$ cat config.mk
export PLATFORM = ihp-sg13g2
export DESIGN_NAME = alu_result_stage
export DESIGN_NICKNAME = d
export VERILOG_FILES = /design/src/rtl/alu_result_stage_pkg.sv /design/src/rtl/alu_result_stage_result_fifo2.sv /design/src/rtl/alu_result_stage.sv
export SDC_FILE = /design/constraint.sdc
export NUM_CORES = 1
export LEC_CHECK = 0
export BUFFER_PORTS_ARGS = -buffer_cell sg13g2_buf_2
export CAP_MARGIN = 20
export CORE_MARGIN = 18
export CORE_UTILIZATION = 60
export CTS_CLUSTER_SIZE = 4
export DETAILED_ROUTE_END_ITERATION = 10
export PLACE_DENSITY = 0.86
export SLEW_MARGIN = 20
export SYNTH_ARGS = -nofsm -noshare
export SYNTH_HDL_FRONTEND = slang
export SYNTH_SLANG_ARGS = --single-unit
$ cat constraint.sdc
create_clock -name iClk -period 2.65 [get_ports iClk]
set_input_delay 0.265 -clock iClk [delete_from_list [all_inputs] [get_ports iClk]]
set_output_delay 0.265 -clock iClk [all_outputs]
set_load 0.01 [all_outputs]
$ cat src/rtl/alu_result_stage_pkg.sv
// rtl/alu_result_stage_pkg.sv - shared ALU control codes, result-stage state encoding and defaults
package alu_result_stage_pkg;

    // ALU control codes shared with the ALU and decoder.
    typedef enum logic [3:0] {
        ALU_ADD = 4'd0,
        ALU_SUB,
        ALU_AND,
        ALU_OR,
        ALU_XOR,
        ALU_SLT,
        ALU_SLL,
        ALU_SRL,
        ALU_SRA,
        ALU_MUL,
        ALU_DIV
    } alu_ctrl_e;

    typedef enum logic {
        ST_IDLE = 1'b0,
        ST_WAIT = 1'b1
    } stage_state_e;

    localparam int MULDIV_WAIT_DEFAULT = 3;

    // Buffer entry layout: {hi[31:0], lo[31:0], zero, neg}
    localparam int RESULT_W = 66;

    function automatic logic is_muldiv(input logic [3:0] ctrl);
        return (ctrl == ALU_MUL) || (ctrl == ALU_DIV);
    endfunction

endpackage

$ cat src/rtl/alu_result_stage_result_fifo2.sv
// rtl/alu_result_stage_result_fifo2.sv - 2-entry in-order result buffer
// Ports: clk, resetn (sync active-low); push/push_data write an entry,
// pop removes the head; head_data is the head entry (0 when empty);
// full/empty report occupancy. A push while full only lands if the
// same cycle also pops.
module result_fifo2
    import alu_result_stage_pkg::*;
#(
    parameter int W = RESULT_W
) (
    input  logic         clk,
    input  logic         resetn,
    input  logic         push,
    input  logic [W-1:0] push_data,
    input  logic         pop,
    output logic [W-1:0] head_data,
    output logic         full,
    output logic         empty
);

    logic [W-1:0] mem [2];
    logic         wr_ptr;
    logic         rd_ptr;
    logic [1:0]   count;
    logic         do_pop;
    logic         do_push;

    assign empty   = (count == 2'd0);
    assign full    = (count == 2'd2);
    assign do_pop  = pop && !empty;
    // When full, the slot being written is the head being popped this cycle.
    assign do_push = push && (!full || do_pop);

    assign head_data = empty ? '0 : mem[rd_ptr];

    always_ff @(posedge clk) begin
        if (!resetn) begin
            wr_ptr <= 1'b0;
            rd_ptr <= 1'b0;
            count  <= 2'd0;
        end else begin
            if (do_push) begin
                mem[wr_ptr] <= push_data;
                wr_ptr      <= ~wr_ptr;
            end
            if (do_pop) begin
                rd_ptr <= ~rd_ptr;
            end
            case ({do_push, do_pop})
                2'b10:   count <= count + 2'd1;
                2'b01:   count <= count - 2'd1;
                default: count <= count;
            endcase
        end
    end

endmodule

$ cat src/rtl/alu_result_stage.sv
// rtl/alu_result_stage.sv - ALU result capture stage with MUL/DIV wait and 2-entry buffer
// Ports: iClk, nRst (sync active-low); iStart/iCtrl request a capture of
// iC_hi/iC_lo/iZero/iNeg; oBusy while waiting on MUL/DIV; oValid/iReady
// pop the head shown on oZ_hi/oZ_lo/oZero/oNeg; iZHiOut/iZLoOut drive the
// head onto oBus/oBusEn; oDropErr is a sticky lost-capture flag.
module alu_result_stage
    import alu_result_stage_pkg::*;
#(
    parameter int MULDIV_WAIT = MULDIV_WAIT_DEFAULT
) (
    input  logic        iClk,
    input  logic        nRst,
    input  logic        iStart,
    input  logic [3:0]  iCtrl,
    input  logic [31:0] iC_hi,
    input  logic [31:0] iC_lo,
    input  logic        iZero,
    input  logic        iNeg,
    output logic        oBusy,
    output logic        oValid,
    input  logic        iReady,
    output logic [31:0] oZ_hi,
    output logic [31:0] oZ_lo,
    output logic        oZero,
    output logic        oNeg,
    input  logic        iZHiOut,
    input  logic        iZLoOut,
    output logic [31:0] oBus,
    output logic        oBusEn,
    output logic        oDropErr
);

    stage_state_e        state;
    logic [3:0]          cnt;
    logic [3:0]          ctrl_q;
    logic                start_plain;
    logic                wait_done;
    logic                push;
    logic                pop;
    logic                full;
    logic                empty;
    logic                push_dropped;
    logic [RESULT_W-1:0] head;

    assign start_plain  = (state == ST_IDLE) && iStart && !is_muldiv(iCtrl);
    assign wait_done    = (state == ST_WAIT) && (cnt == 4'd0) && is_muldiv(ctrl_q);
    assign push         = start_plain || wait_done;
    assign pop          = iReady && oValid;
    assign push_dropped = push && full && !pop;

    result_fifo2 #(.W(RESULT_W)) u_fifo (
        .clk       (iClk),
        .resetn    (nRst),
        .push      (push),
        .push_data ({iC_hi, iC_lo, iZero, iNeg}),
        .pop       (pop),
        .head_data (head),
        .full      (full),
        .empty     (empty)
    );

    always_ff @(posedge iClk) begin
        if (!nRst) begin
            state    <= ST_IDLE;
            cnt      <= 4'd0;
            ctrl_q   <= ALU_ADD;
            oBusy    <= 1'b0;
            oDropErr <= 1'b0;
        end else begin
            case (state)
                ST_IDLE: begin
                    if (iStart && is_muldiv(iCtrl)) begin
                        state  <= ST_WAIT;
                        cnt    <= 4'(MULDIV_WAIT - 1);
                        ctrl_q <= iCtrl;
                        oBusy  <= 1'b1;
                    end
                end
                ST_WAIT: begin
                    if (cnt == 4'd0) begin
                        state <= ST_IDLE;
                        oBusy <= 1'b0;
                    end else begin
                        cnt <= cnt - 4'd1;
                    end
                end
                default: state <= ST_IDLE;
            endcase
            if ((state == ST_WAIT && iStart) || push_dropped) begin
                oDropErr <= 1'b1;
            end
        end
    end

    assign oValid = !empty;
    assign oZ_hi  = head[65:34];
    assign oZ_lo  = head[33:2];
    assign oZero  = head[1];
    assign oNeg   = head[0];
    assign oBusEn = (iZHiOut || iZLoOut) && oValid;

    // Hi select wins when both selects are asserted.
    always_comb begin
        oBus = 32'd0;
        if (oBusEn) begin
            oBus = iZHiOut ? oZ_hi : oZ_lo;
        end
    end

endmodule

======== After elaboration in Yosys (flattened, before gate mapping) ========
Memories as Yosys holds them, arrays and structs flattened. A register that Yosys moved wholly into a read port is not among the register bits.
Index checks and enable logic that the tools add are counted.
storage, ports and cells
  memories ................................ 1
  output and inout bits ................... 102
  logic and storage cells ................. 71
  bits in writable memories ............... 132
  bits in registers ....................... 15
  input bits .............................. 76
operators by class
  bitwise logic cells ..................... 3
  multiplexer cells ....................... 18
  eq/ne operators ......................... 10
  $add $sub $neg .......................... 3
  reductions and logical operators ........ 28
memory list
  name        depth  width  read ports  clocked after memory_dff  write ports  line                                 text
  u_fifo.mem  2      66     1           1                         1            alu_result_stage_result_fifo2.sv:21  logic [W-1:0] mem [2];
operators by type and width
  kind                   count
  $mux W66               1
  $mux W32               2
  $eq A4 B4 Y1 const B   4
  $logic_and A1 B1 Y1    12
  $mux W1                9
  $mux W4                2
  $pmux W4 S2            1
  $logic_or A1 B1 Y1     6
  $reduce_and A2 Y1      3
  $eq A2 B2 Y1 const B   2
  $logic_not A1 Y1       4
  $logic_not A4 Y1       1
  $ne A2 B1 Y1 const B   2
  $pmux W1 S2            2
  $pmux W2 S2            1
  $sub A4 B1 Y4 const B  1
  $not A1 Y1             3
  $add A2 B1 Y2 const B  1
  $eq A2 B1 Y1 const B   1
  $logic_not A2 Y1       1
  $ne A2 B2 Y1 const B   1
  $reduce_bool A2 Y1     1
  $sub A2 B1 Y2 const B  1

======== Depth between registers and ports, before layout ========
Gate-level depths: netlist (run 1).
  depth in word-level cells ............... 9
  gate-level depth with buffers ........... 9

======== Cells and area by module ========
Synthesis (run 1) repeated with hierarchy kept, for this count alone.
second synthesis, totals
  cell total of the unflattened synthesis .. 708
  area, all modules ....................... 13,771.3 sq um
by module, submodules not included
  module            instances  seq. area each (sq um)  area each (sq um)  cells an instance
  result_fifo2      1          6,711.5                 11,826.3           537
  alu_result_stage  1          538.9                   1,945.0            171

======== Least setup slack after synthesis (run 1) ========
No wires, ideal clock.
  path type ............................... reg2reg
  start point ............................. register cnt[1]
  end point ............................... memory u_fifo.mem[0][0] (netlist name)
  stages on the path, launching flop included .. 9
  data arrival time ....................... 1.279 ns
  library setup time ...................... 0.122 ns
  slack ................................... 1.250 ns
  required time ........................... 2.528 ns
  path through ............................ dfrbpq_1 > or3_2 > or4_1 > buf_4 > a221oi_1 > buf_4 > buf_16 > buf_16 > mux2_1
on the way
  cells in the longest elaborated chain, start to end .. 8
RTL lines
  element                            line                                 text
  from (decl)                        alu_result_stage.sv:34               logic [3:0] cnt;
  from (signal assigned)             alu_result_stage.sv:74               cnt <= 4'(MULDIV_WAIT - 1);
  from (signal assigned)             alu_result_stage.sv:84               cnt <= cnt - 4'd1;
  $logic_not A4 Y1                   alu_result_stage.sv:46               assign wait_done = (state == ST_WAIT) && (cnt == 4'd0) && is_muldiv(ctrl_q);
  $logic_and A1 B1 Y1 (2 in series)  alu_result_stage.sv:46
  $logic_or A1 B1 Y1                 alu_result_stage.sv:47               assign push = start_plain || wait_done;
  $logic_and A1 B1 Y1                alu_result_stage_result_fifo2.sv:32  assign do_push = push && (!full || do_pop);
  $mux W1                            alu_result_stage_result_fifo2.sv:42  if (do_push) begin
  $mux W1                            alu_result_stage_result_fifo2.sv:37  if (!resetn) begin
  $mux W1 (not written as such)      alu_result_stage_result_fifo2.sv:43  mem[wr_ptr] <= push_data;
  to (decl)                          alu_result_stage_result_fifo2.sv:21
No other way between the ends.

======== Worst setup path in the final report (run 1) ========
  start point ............................. register u_fifo.count[0]
  end point ............................... output port oBus[26]
on the way
  cells in the longest elaborated chain, start to end .. 4
  elaborated cells on any way between the ends .. 6
RTL lines
  element                                          line                                                         text
  from (decl)                                      alu_result_stage_result_fifo2.sv:24                          logic [1:0] count;
  from (signal assigned)                           alu_result_stage_result_fifo2.sv:50                          2'b10: count <= count + 2'd1;
  from (signal assigned)                           alu_result_stage_result_fifo2.sv:51                          2'b01: count <= count - 2'd1;
  from (signal assigned)                           alu_result_stage_result_fifo2.sv:52                          default: count <= count;
  $logic_not A2 Y1 (*)                             alu_result_stage_result_fifo2.sv:28                          assign empty = (count == 2'd0);
  $mux W66 or $logic_not A1 Y1 (tied branches)     alu_result_stage_result_fifo2.sv:34, alu_result_stage.sv:95
  $mux W32 or $logic_and A1 B1 Y1 (tied branches)  alu_result_stage.sv:106, alu_result_stage.sv:100
  $mux W32 (*)                                     alu_result_stage.sv:105                                      if (oBusEn) begin
  to (decl)                                        alu_result_stage.sv:28                                       output logic [31:0] oBus,
Every way passes the cells marked *; elsewhere a longest branch is shown, timed or not.

==> summary.md, run 1 <==
| Metric | Value |
|---|---|
| Final-report hold violation count | `0` |
| Final worst-path cycle share | `~83%` |
| Initial core utilization | `between 60% and 70%` |
| Count of inserted antenna diode cells | `0` |
| Metal4 demand-to-capacity share in global routing | `less than 1%` |
| Class of the tightest hold or removal check | `primary input to flip-flop` |
| Maximum number of pins on one net before global-route repair | `17` |
| Die extent in y | `189.0 microns` |
| Remaining antenna violation count | `0` |
| Final Slew Violations | `0` |
| Reg2reg setup slack | `900 ps` |
| Number of gates resized after CTS | `0` |
| Total negative slack | `0 ps` |
| Yosys Warn Count | `1` |
| Cell at the root of the clock tree | `sg13g2_buf_8` |
| Number of synthesized register bits | `approximately 150` |
| Cell area after placement | `between 15,000 and 20,000 sq um` |
| Congestion Overflow GR | `0` |
| Post-synthesis instance area | `between 10,000 and 15,000 sq um` |
| Number of instances on the worst hold path | `2` |
| Global-route Metal2 utilization | `25.70%` |
| Hold Startpoint | `iCtrl[0]` |
| Max FO, Critical Path | `8` |
| Well tap count | `0` |
| Global-route wire length before repair | `approximately 44,000 microns` |
| Post-synth cell types | `33` |
| Die X | `between 150 and 200 microns` |
| Number of max-fanout violations in the final report | `1` |
| Area leader, netlist | `sg13g2_dfrbpq_1` |
| Area inside the core boundary | `between 20,000 and 25,000 sq um` |
| I/O pin cnt | `178` |
| Total power per unit cell area | `roughly 430 nW/um^2` |
| Final setup fails | `0` |
| Static power due to leakage | `~450 nW` |
| RR Startpoint | `cnt[1]$_SDFFE_PN0P_` |
| Top post-synthesis cells by area | `sg13g2_dfrbpq_1 52%, sg13g2_mux2_1 16%, sg13g2_a21oi_1 6.8%, sg13g2_nor2b_1 4.5%, sg13g2_nor2_1 3.7%` |
| Layout Utilization | `approximately four fifths` |
| Capture point of the worst reg-to-reg path | `u_fifo.mem[1][36]$_DFFE_PP_` |
| CP arrival | `about 1900 ps` |
| Metal3 track demand over resource in global routing | `between 10% and 20%` |
| Post-Route WL | `28,220 microns` |
| Placement row count | `40` |
| Clock Path Buffers | `3` |
| Routed via count | `between 6k and 7k` |
| Number of iterations in the first detailed-routing pass | `7` |
| Part of the Yosys area used for sequential elements | `51.65%` |
| Gate count after technology mapping | `roughly 700` |
| Crit path time final | `2207 ps` |
| Post-route standard cell area excluding fillers | `around 18,000 sq um` |
| Ratio of cells with drive above 1 in the final layout | `~22%` |
| Worst Max-Slew Pin Slew | `roughly 410 ps` |
| Post-synthesis to final-layout area growth | `28.87%` |
| Vias per Instance | `5.453` |
| Number of buffers created by CTS | `49` |
| Per-cell routed wire length | `~25 microns` |
| Type of the worst setup path | `flip-flop to output port` |
| Antenna violations before repair | `0` |
| Max-Slew Margin vs Limit | `a little over four fifths` |
| Max-capacitance violation count | `0` |
| Initial detailed-routing violation count | `265` |
| CP startpoint kind | `flip-flop` |
| Violations in the final reports | `max-fanout violations` |
| Clock-pin slew on the worst setup and hold paths | `roughly 20 ps` |
| # Post-CTS Setup Buffers | `0` |
| Highest attainable clock frequency | `between 400 and 500 MHz` |
| Number of global-route vias before repair | `6,520` |
| Number of port buffers | `~180` |
| Run status | `finished with violations` |
| GRT Total Usage | `a little over a tenth` |
| DRC | `0` |
| Worst IR drop on VDD | `between 5 and 6 mV` |
| Number of nets in the layout | `1,187` |
| Worst-skew pair later-pin latency | `between 300 and 400 ps` |
| TritonCTS clock tree | `done` |
| Weighted congestion at the end of routability-driven global placement | `about 0.58` |
| Req. time, crit path | `between 2000 and 2500 ps` |
| Total Die Area | `35,700 sq um` |
| Post-CTS Hold Fix Bufs | `0` |
| Placed wire-length estimate | `between 20,000 and 25,000 microns` |
| Global-route layer with the greatest usage | `Metal2` |
| Deepest level of the CTS H-tree | `5` |
| Mean instance size in the synthesized netlist | `19.60 sq um` |
| Worst-case clock skew | `around 15 ps` |
| RSZ-0062 raised after global routing | `false` |
| Worst R2R Path Depth | `7` |
| Worst setup startpoint | `u_fifo.count[0]$_SDFFE_PN0P_` |
| Critical Path Sink Type | `output port` |
| Number of sinks on the clock net | `~150` |
| Post-synth top area share | `around 52%` |
| Most used flip-flop cell after synthesis | `sg13g2_dfrbpq_1` |
| Worst Hold End | `ctrl_q[1]$_SDFFE_PN0P_` |
[through the flow]
stage | instances | total power [mW] | hold WS (ps) | setup WS [ps]
floorplan | 863 | 4.845 | 256.5 | 1250
global placement | 1060 | 5.171 | 266.1 | 872.6
detailed placement | 1060 | 5.216 | 275.3 | 820.7
CTS | 1121 | 7.804 | 54.43 | 421.7
global route | 1121 | 8.079 | 40.93 | 288.7
finish | 1121 | 7.782 | 72.42 | 443.2
[metal layers]
| layer | share of wire (%) | routed length [microns] | up-vias |
|---|---|---|---|
| Metal1 | - | - | 3262 |
| Metal2 | 52 | 14700 | 2726 |
| Metal3 | 46 | 13010 | 125 |
| Metal4 | 1.8 | 512 | 0 |
| Metal5 | 0 | 0 | - |
[placed cells by master, fill, tap and decap left out, types with 2 or more instances in the layout]
master           Yosys  routed
sg13g2_nand2b_1      8       8
sg13g2_xnor2_1       2       2
sg13g2_tiehi         1     148
sg13g2_a22oi_1       2       2
sg13g2_nor2_1       71      71
sg13g2_buf_16        4      16
sg13g2_buf_8        11      33
sg13g2_nor2b_1      69      69
sg13g2_and3_1        2       2
sg13g2_nand4_1       3       3
sg13g2_nand3b_1     36      36
sg13g2_mux2_2        7       7
sg13g2_buf_4         3       2
sg13g2_o21ai_1       8       8
sg13g2_nand2_1       8       8
sg13g2_a21oi_1     105     105
sg13g2_inv_1         5      17
sg13g2_a221oi_1      3       3
sg13g2_and2_1        3       3
sg13g2_dfrbpq_1    148     148
sg13g2_buf_1        42      76
sg13g2_nand3_1       4       4
sg13g2_or3_1        32      32
sg13g2_a21o_1        4       4
sg13g2_mux2_1      125     125
sg13g2_buf_2         3     182
[worst max-delay path by stage]
stage	slack [ps]	end	depth (start not counted)
final	440	oBus[26]	9
after CTS	420	oBus[29]	9
after global placement	870	oBus[27]	9
after global routing	290	oBus[26]	9
after floorplan	1250	u_fifo.mem[0][0]$_DFFE_PP_	8
after detailed placement	820	oBus[29]	9
[final cells by class]
class | instances | area, sq um
multi-input cells | 499 | 5935
repair buffers | 260 | 2232
fillers | 906 | 4991
flip-flops and latches | 148 | 7250
tie cells | 148 | 1074
inverters | 5 | 27.22
clock inverters | 12 | 65.32
clock buffers | 49 | 1504
[power breakdown]
part / switching [mW] / internal, mW
registers: 0.212 / 3.83
clock network: 0.770 / 1.80
logic: 0.517 / 0.650
total: 1.50 / 6.28
[kinds of logic after synthesis]
logic type,Yosys count,share of synthesized area (%)
simple gates,241,16.58
flops,148,51.65
mux,132,17.15
compound gates,123,8.234
buf+inv,68,6.011
xor+xnor,3,0.3102
other cells,1,0.05171
[flip-flops by register name, indices dropped and copies added, names as in the netlist, named ones only]
| register | count |
|---|---|
| cnt | 4 |
| ctrl_q | 4 |
| oBusy | 1 |
| oDropErr | 1 |
| state | 1 |
| u_fifo.count | 2 |
| u_fifo.mem | 132 |
| u_fifo.rd_ptr | 1 |
| u_fifo.wr_ptr | 1 |
[worst max-delay path, stage by stage, from the launching register on]
cell	delay (ps)
sg13g2_dfrbpq_1	230
sg13g2_nor2_1	90
sg13g2_buf_1	210
sg13g2_buf_1	210
sg13g2_buf_1	170
sg13g2_buf_1	180
sg13g2_buf_1	180
sg13g2_or3_1	130
sg13g2_a21oi_1	70
sg13g2_buf_2	110
[synthesized netlist by cell type (all sizes together) (4+ instances only)]
cell type  number
a21oi         106
nand3           4
nor2           71
o21ai           8
mux2          132
nand2           8
dfrbpq        148
inv             5
a21o            4
buf            63
nor2b          70
nand3b         36
nand2b          9
or3            33
Power figures use the tool's default switching activity.
==> run 2: changes to the inputs <==
--- a/config.mk
+++ b/config.mk
@@ -8,10 +8,10 @@
 export BUFFER_PORTS_ARGS = -buffer_cell sg13g2_buf_2
 export CAP_MARGIN = 20
 export CORE_MARGIN = 18
-export CORE_UTILIZATION = 60
+export CORE_UTILIZATION = 56
 export CTS_CLUSTER_SIZE = 4
 export DETAILED_ROUTE_END_ITERATION = 10
-export PLACE_DENSITY = 0.86
+export PLACE_DENSITY = 0.81
 export SLEW_MARGIN = 20
 export SYNTH_ARGS = -nofsm -noshare
 export SYNTH_HDL_FRONTEND = slang
==> constraint.sdc (replaced) <==
create_clock -name iClk -period 2.19 [get_ports iClk]
set_input_delay 0.219 -clock iClk [delete_from_list [all_inputs] [get_ports iClk]]
set_output_delay 0.219 -clock iClk [all_outputs]
set_load 0.01 [all_outputs]
==> run 2 against run 1 <==
  * The flow still finishes with violations (max-fanout violations)
  * Sequential share of layout area fell by 0.064 points
  * Routed wire length rose by 1.4%
  * First-iteration DRC count rose by 1.5%
  * Worst setup slack got worse by 280 ps
  * Count of clock-buffer cells in the layout did not move
  * Clock skew fell by 9.8 ps
  * Sequential power rose by 21%
  * Non-clock buffer count rose by 3
  * Die area rose by 5.8%
  * Cell area rose by 0.16%
  * Sequential cell count did not move
  * Largest cell class unchanged
  * Highest routed layer is now Metal5
==> summary.md, run 2 (synthesis results as in run 1) <==
| Metric | Value |
|---|---|
| Run status | `finished with violations` |
| Violations in the final reports | `max-fanout violations` |
| Cell area after placement | `about 17,000 sq um` |
| Hold Slack | `roughly 47 ps` |
| Remaining antenna violation count | `0` |
| Reg2reg setup slack | `500 ps` |
| Number of nets in the layout | `approximately 1.2k` |
| Largest regs | `u_fifo.mem x132, cnt x4, ctrl_q x4` |
| Worst Max-Slew Pin Slew | `approximately 600 ps` |
| Number of max-fanout violations in the final report | `1` |
| Total power of the final layout | `about 9.4 mW` |
| Count of inserted antenna diode cells | `0` |
| Final worst-path cycle share | `92.49%` |
| Crit path time final | `2026 ps` |
| Total negative slack | `0 ps` |
| Max FO, Critical Path | `8` |
| Number of global-route vias before repair | `between 6k and 7k` |
| Worst-case clock skew | `roughly 4.8 ps` |
| Antenna violations before repair | `0` |
| DRC | `0` |
| TritonCTS clock tree | `done` |
| Maximum number of pins on one net before global-route repair | `17` |
| Metal3 track demand over resource in global routing | `about 16%` |
| Highest-count cells in the layout ignoring fill and taps | `189 x sg13g2_buf_2, 148 x sg13g2_dfrbpq_1, 148 x sg13g2_tiehi, 125 x sg13g2_mux2_1, 105 x sg13g2_a21oi_1` |
| CP startpoint kind | `flip-flop` |
| Number of flip-flops in the largest register | `132` |
| Initial core utilization | `between 50 and 60%` |
| Setup slack at placement | `425.8 ps` |
| Final Slew Violations | `0` |
| Vias per Instance | `approximately 5.4` |
| Number of port buffers | `roughly 180` |
| Global-route layer with the greatest usage | `Metal2` |
| Clock-pin slew on the worst setup and hold paths | `~30 ps` |
| Number of buffers created by CTS | `49` |
| Most frequent standard cell in the layout excluding fill and tap cells | `sg13g2_buf_2` |
| Congestion Overflow GR | `0` |
| Clock Path Buffers | `3` |
| Worst IR drop on VDD | `around 3.4 mV` |
| Register with the highest flop count | `u_fifo.mem` |
| I/O pin cnt | `178` |
| Initial detailed-routing violation count | `approximately 270` |
| CP arrival | `~1800 ps` |
| Placed wire-length estimate | `22,250 microns` |
| Number of sinks on the clock net | `148` |
| Post-route standard cell area excluding fillers | `~18,000 sq um` |
| Placement row count | `a little over 40` |
| # Post-CTS Setup Buffers | `0` |
| Cells after DPL | `1,062` |
| Worst-skew pair later-pin latency | `between 300 and 400 ps` |
| Routed via count | `6,021` |
| Total power per unit cell area | `~520 nW/um^2` |
| Die extent in y | `slightly below 200 microns` |
| Die X | `a little under 200 microns` |
| Global-route wire length before repair | `between 40,000 and 50,000 microns` |
| Highest attainable clock frequency | `around 490 MHz` |
| Final setup fails | `0` |
| Req. time, crit path | `1970 ps` |
| Post-Route WL | `~29,000 microns` |
| Critical Path Sink Type | `output port` |
| Layout Utilization | `roughly three quarters` |
| Ratio of cells with drive above 1 in the final layout | `22.15%` |
| Type of the worst setup path | `flip-flop to output port` |
| Metal4 demand-to-capacity share in global routing | `less than 1%` |
| Well tap count | `0` |
| Static power due to leakage | `~530 nW` |
| Number of iterations in the first detailed-routing pass | `4` |
| Deepest level of the CTS H-tree | `5` |
| Final worst-path setup slack | `164.4 ps` |
| Max-capacitance violation count | `0` |
| Max-Slew Margin vs Limit | `between 70% and 80%` |
| Count of non-filler cells in the finished layout | `between 1k and 1.5k` |
| Class of the tightest hold or removal check | `primary input to flip-flop` |
| Cell at the root of the clock tree | `sg13g2_buf_8` |
| Total Die Area | `between 30,000 and 40,000 sq um` |
| Global-route Metal2 utilization | `approximately 25%` |
| Per-cell routed wire length | `~25 microns` |
| GRT Total Usage | `approximately a tenth` |
| Post-synthesis to final-layout area growth | `29.07%` |
| Area inside the core boundary | `24,470 sq um` |
| Final-report hold violation count | `0` |
| Weighted congestion at the end of routability-driven global placement | `about 0.57` |
## run 2: report_power, final
group	internal [mW]	switching, mW	total [mW]
Combinational	0.791	0.642	1.43
Clock	2.18	0.935	3.12
Sequential	4.64	0.249	4.88
## run 2: path summary, 6_finish.rpt
| kind | start | end | cells after the start |
|---|---|---|---|
| worst max-delay path | u_fifo.count[0]$_SDFFE_PN0P_ | oBus[24] | 10 |
| worst min register to register | ctrl_q[2]$_SDFFE_PN0P_ | ctrl_q[2]$_SDFFE_PN0P_ | 1 |
| worst min-delay path | iC_lo[14] | u_fifo.mem[1][16]$_DFFE_PP_ | 2 |
| worst max register to register | cnt[1]$_SDFFE_PN0P_ | u_fifo.mem[0][43]$_DFFE_PP_ | 6 |
## run 2: what timing repair did
action / CTS / global route
resized for setup: 0 / 5
hold endpoints to repair: 1 / 0
setup endpoints to repair: 0 / 16
hold buffers: 1 / 0
## run 2: layout make-up
cell class                 count  area, sq um
clock inverter                12        65.32
timing repair buffer         263         2261
inverter                       5        27.22
multi-input combinational    499         5935
clock buffer                  49         1504
sequential                   148         7250
fill                        1083         6358
tie                          148         1074
## run 2: per-layer routing
layer,part of all wire (%),vias up,routed length (microns)
Metal3,45,63,12960
Metal4,1.4,2,405
Metal2,53,2688,15230
Metal1,-,3268,-
Metal5,0.024,-,7
## run 2: worst max-delay path, cell delays in order (launching register included)
cell and delay [ps]:
sg13g2_dfrbpq_1 220, sg13g2_nor2_1 120, sg13g2_buf_2 150, sg13g2_buf_2 140, sg13g2_buf_1 130, sg13g2_buf_1 160, sg13g2_buf_2 150, sg13g2_buf_2 130
sg13g2_or3_1 100, sg13g2_a21oi_1 60, sg13g2_buf_2 100
==> run 3: changes to the inputs <==
--- a/config.mk
+++ b/config.mk
@@ -12,7 +12,9 @@
 export CTS_CLUSTER_SIZE = 4
 export DETAILED_ROUTE_END_ITERATION = 10
 export PLACE_DENSITY = 0.81
+export SKIP_CTS_REPAIR_TIMING = 1
 export SLEW_MARGIN = 20
 export SYNTH_ARGS = -nofsm -noshare
 export SYNTH_HDL_FRONTEND = slang
 export SYNTH_SLANG_ARGS = --single-unit
+export TNS_END_PERCENT = 20
==> constraint.sdc (replaced) <==
create_clock -name iClk -period 2.3 [get_ports iClk]
set_input_delay 0.23 -clock iClk [delete_from_list [all_inputs] [get_ports iClk]]
set_output_delay 0.23 -clock iClk [all_outputs]
set_load 0.01 [all_outputs]
==> run 3 against run 2 <==
  * The flow still finishes with violations (max-fanout violations)
  * Worst setup slack better by 34 ps
  * Clock skew is 1.7 ps higher
  * Hold slack improved by 9.0 ps
  * Critical path depth decreased by 1
  * Cell count up 0.18%
  * Clock power fell by 5%
  * Non-clock buffer count up 2
  * Sequential power decreased by 4.5%
  * Critical path type unchanged
  * Critical endpoint is now oZ_hi[9]
  * Largest cell class unchanged
==> summary.md, run 3 (synthesis results as in run 1) <==
| Metric | Value |
|---|---|
| Count of inserted antenna diode cells | `0` |
| Per-cell routed wire length | `between 20 and 30 microns` |
| Weighted congestion at the end of routability-driven global placement | `0.5778` |
| Number of port buffers | `about 180` |
| Max-capacitance violation count | `0` |
| Worst stage delay on the critical path | `~230 ps` |
| Number of sinks on the clock net | `about 150` |
| Final Slew Violations | `0` |
| Clock Path Buffers | `3` |
| Largest regs | `u_fifo.mem x132, cnt x4, ctrl_q x4` |
| Number of iterations in the first detailed-routing pass | `4` |
| Vias per Instance | `approximately 5.3` |
| Violations in the final reports | `max-fanout violations` |
| Routed via count | `between 5k and 6k` |
| Well tap count | `0` |
| Deepest level of the CTS H-tree | `5` |
| Post-Route WL | `between 20,000 and 30,000 microns` |
| Die extent in y | `194.3 microns` |
| Remaining antenna violation count | `0` |
| Placed wire-length estimate | `about 23,000 microns` |
| Critical Path Sink Type | `output port` |
| Clock-pin slew on the worst setup and hold paths | `around 30 ps` |
| Crit path time final | `approximately 2100 ps` |
| Initial core utilization | `about 57%` |
| Worst Max-Slew Pin Slew | `slightly above 500 ps` |
| Highest-count cells in the layout ignoring fill and taps | `183 x sg13g2_buf_2, 148 x sg13g2_dfrbpq_1, 148 x sg13g2_tiehi, 125 x sg13g2_mux2_1, 105 x sg13g2_a21oi_1` |
| Cell at the root of the clock tree | `sg13g2_buf_8` |
| Number of max-fanout violations in the final report | `1` |
| RR Startpoint | `cnt[1]$_SDFFE_PN0P_` |
| Antenna violations before repair | `0` |
| Worst IR drop on VDD | `5.524 mV` |
| Final-report hold violation count | `0` |
| Post-synthesis to final-layout area growth | `29.33%` |
| Static power due to leakage | `roughly 530 nW` |
| Worst-case clock skew | `6.579 ps` |
| Global-route wire length before repair | `~43,000 microns` |
| TritonCTS clock tree | `done` |
| Req. time, crit path | `2070 ps` |
| Register with the highest flop count | `u_fifo.mem` |
| Area inside the core boundary | `24,470 sq um` |
| CP arrival | `~1900 ps` |
| Worst-skew pair later-pin latency | `370 ps` |
| Ordered list of cells on the worst path | `nor2_1 -> buf_1 -> buf_2 -> buf_1 -> buf_1 -> buf_1 -> buf_1 -> nor2_1 -> buf_2` |
| Worst setup startpoint | `u_fifo.count[0]$_SDFFE_PN0P_` |
| Max-Slew Margin vs Limit | `between 70% and 80%` |
| Final setup fails | `0` |
| DRC | `0` |
| Maximum number of pins on one net before global-route repair | `17` |
| RSZ-0062 raised after global routing | `false` |
| Hold Startpoint | `iC_hi[29]` |
| Fillers | `about 1.1k` |
| Most frequent standard cell in the layout excluding fill and tap cells | `sg13g2_buf_2` |
| Placement row count | `41` |
| Slowest CP cell | `sg13g2_dfrbpq_1` |
| I/O pin cnt | `roughly 180` |
| Number of flip-flops in the largest register | `132` |
| Most frequent cell on the critical path | `sg13g2_buf_1` |
| Type of the worst setup path | `flip-flop to output port` |
| Ratio of cells with drive above 1 in the final layout | `21.76%` |
| CP startpoint kind | `flip-flop` |
| FF/Latch Area | `between 7000 and 8000 sq um` |
| Class of the tightest hold or removal check | `primary input to flip-flop` |
| Run status | `finished with violations` |
| Number of nets in the layout | `around 1.2k` |
| Number of global-route vias before repair | `6,510` |
| Number of buffers created by CTS | `49` |
| Total power per unit cell area | `around 490 nW/um^2` |
| Initial detailed-routing violation count | `between 200 and 250` |
| Congestion Overflow GR | `0` |
| Final worst-path cycle share | `between 90 and 100%` |
| Max FO, Critical Path | `8` |
| Combined area of the multi-input logic cells | `5935 sq um` |
| Highest attainable clock frequency | `around 480 MHz` |
| GRT Total Usage | `about a tenth` |
| Total negative slack | `0 ps` |
| Layout Utilization | `~74%` |
| Die X | `slightly below 200 microns` |
| Total Die Area | `37,760 sq um` |
==> run 3: area by class of cell <==
| type | count | share of cell area [%] |
|---|---|---|
| Multi-Input combinational cell | 499 | 32.69 |
| Inverter | 5 | 0.1499 |
| Clock buffer | 49 | 8.286 |
| Tie cell | 148 | 5.917 |
| Timing Repair Buffer | 265 | 12.65 |
| Sequential cell | 148 | 39.94 |
| Clock inverter | 12 | 0.3598 |
==> run 3: critical path: cells and delay by family (launching register included) <==
| family | cells | cell delay, ps |
|---|---|---|
| simple gates | 2 | 170 |
| flops | 1 | 230 |
| buf+inv | 7 | 1100 |
==> run 3: worst paths after layout <==
check                                endpoint  slack [ps]  cells past startpoint
setup reg to reg  u_fifo.mem[0][65]$_DFFE_PP_         620                      6
setup / recovery                     oZ_hi[9]         200                      9
hold reg to reg        ctrl_q[2]$_SDFFE_PN0P_         270                      1
hold / removal    u_fifo.mem[0][63]$_DFFE_PP_          60                      2
==> run 3: per-layer routing <==
layer	vias to the layer above	wire [microns]	GRT usage, %
Metal4	0	480	0.1300
Metal2	2627	15140	24.78
Metal3	74	12870	16.21
Metal1	3263	-	-
Metal5	-	0	0
==> run 3: where the power goes <==
group          total, mW  switching (mW)  internal (mW)
Clock               2.96           0.887           2.08
Sequential          4.66           0.249           4.41
Combinational       1.35           0.603          0.751
==> run 3: per-stage QoR <==
step	std cells	total power, mW	worst slack (ps)	hold WS (ps)	cell area [sq um]
final	1126	8.981	198.6	55.50	18150
after global routing	1126	9.313	22.62	20.51	18150
after CTS	1125	9.012	139.2	4.942	18130
after detailed placement	1064	6.023	539.1	269.8	16570
after global placement	1064	5.964	627.4	265.9	16570
after floorplan	863	5.582	899.7	256.5	15100
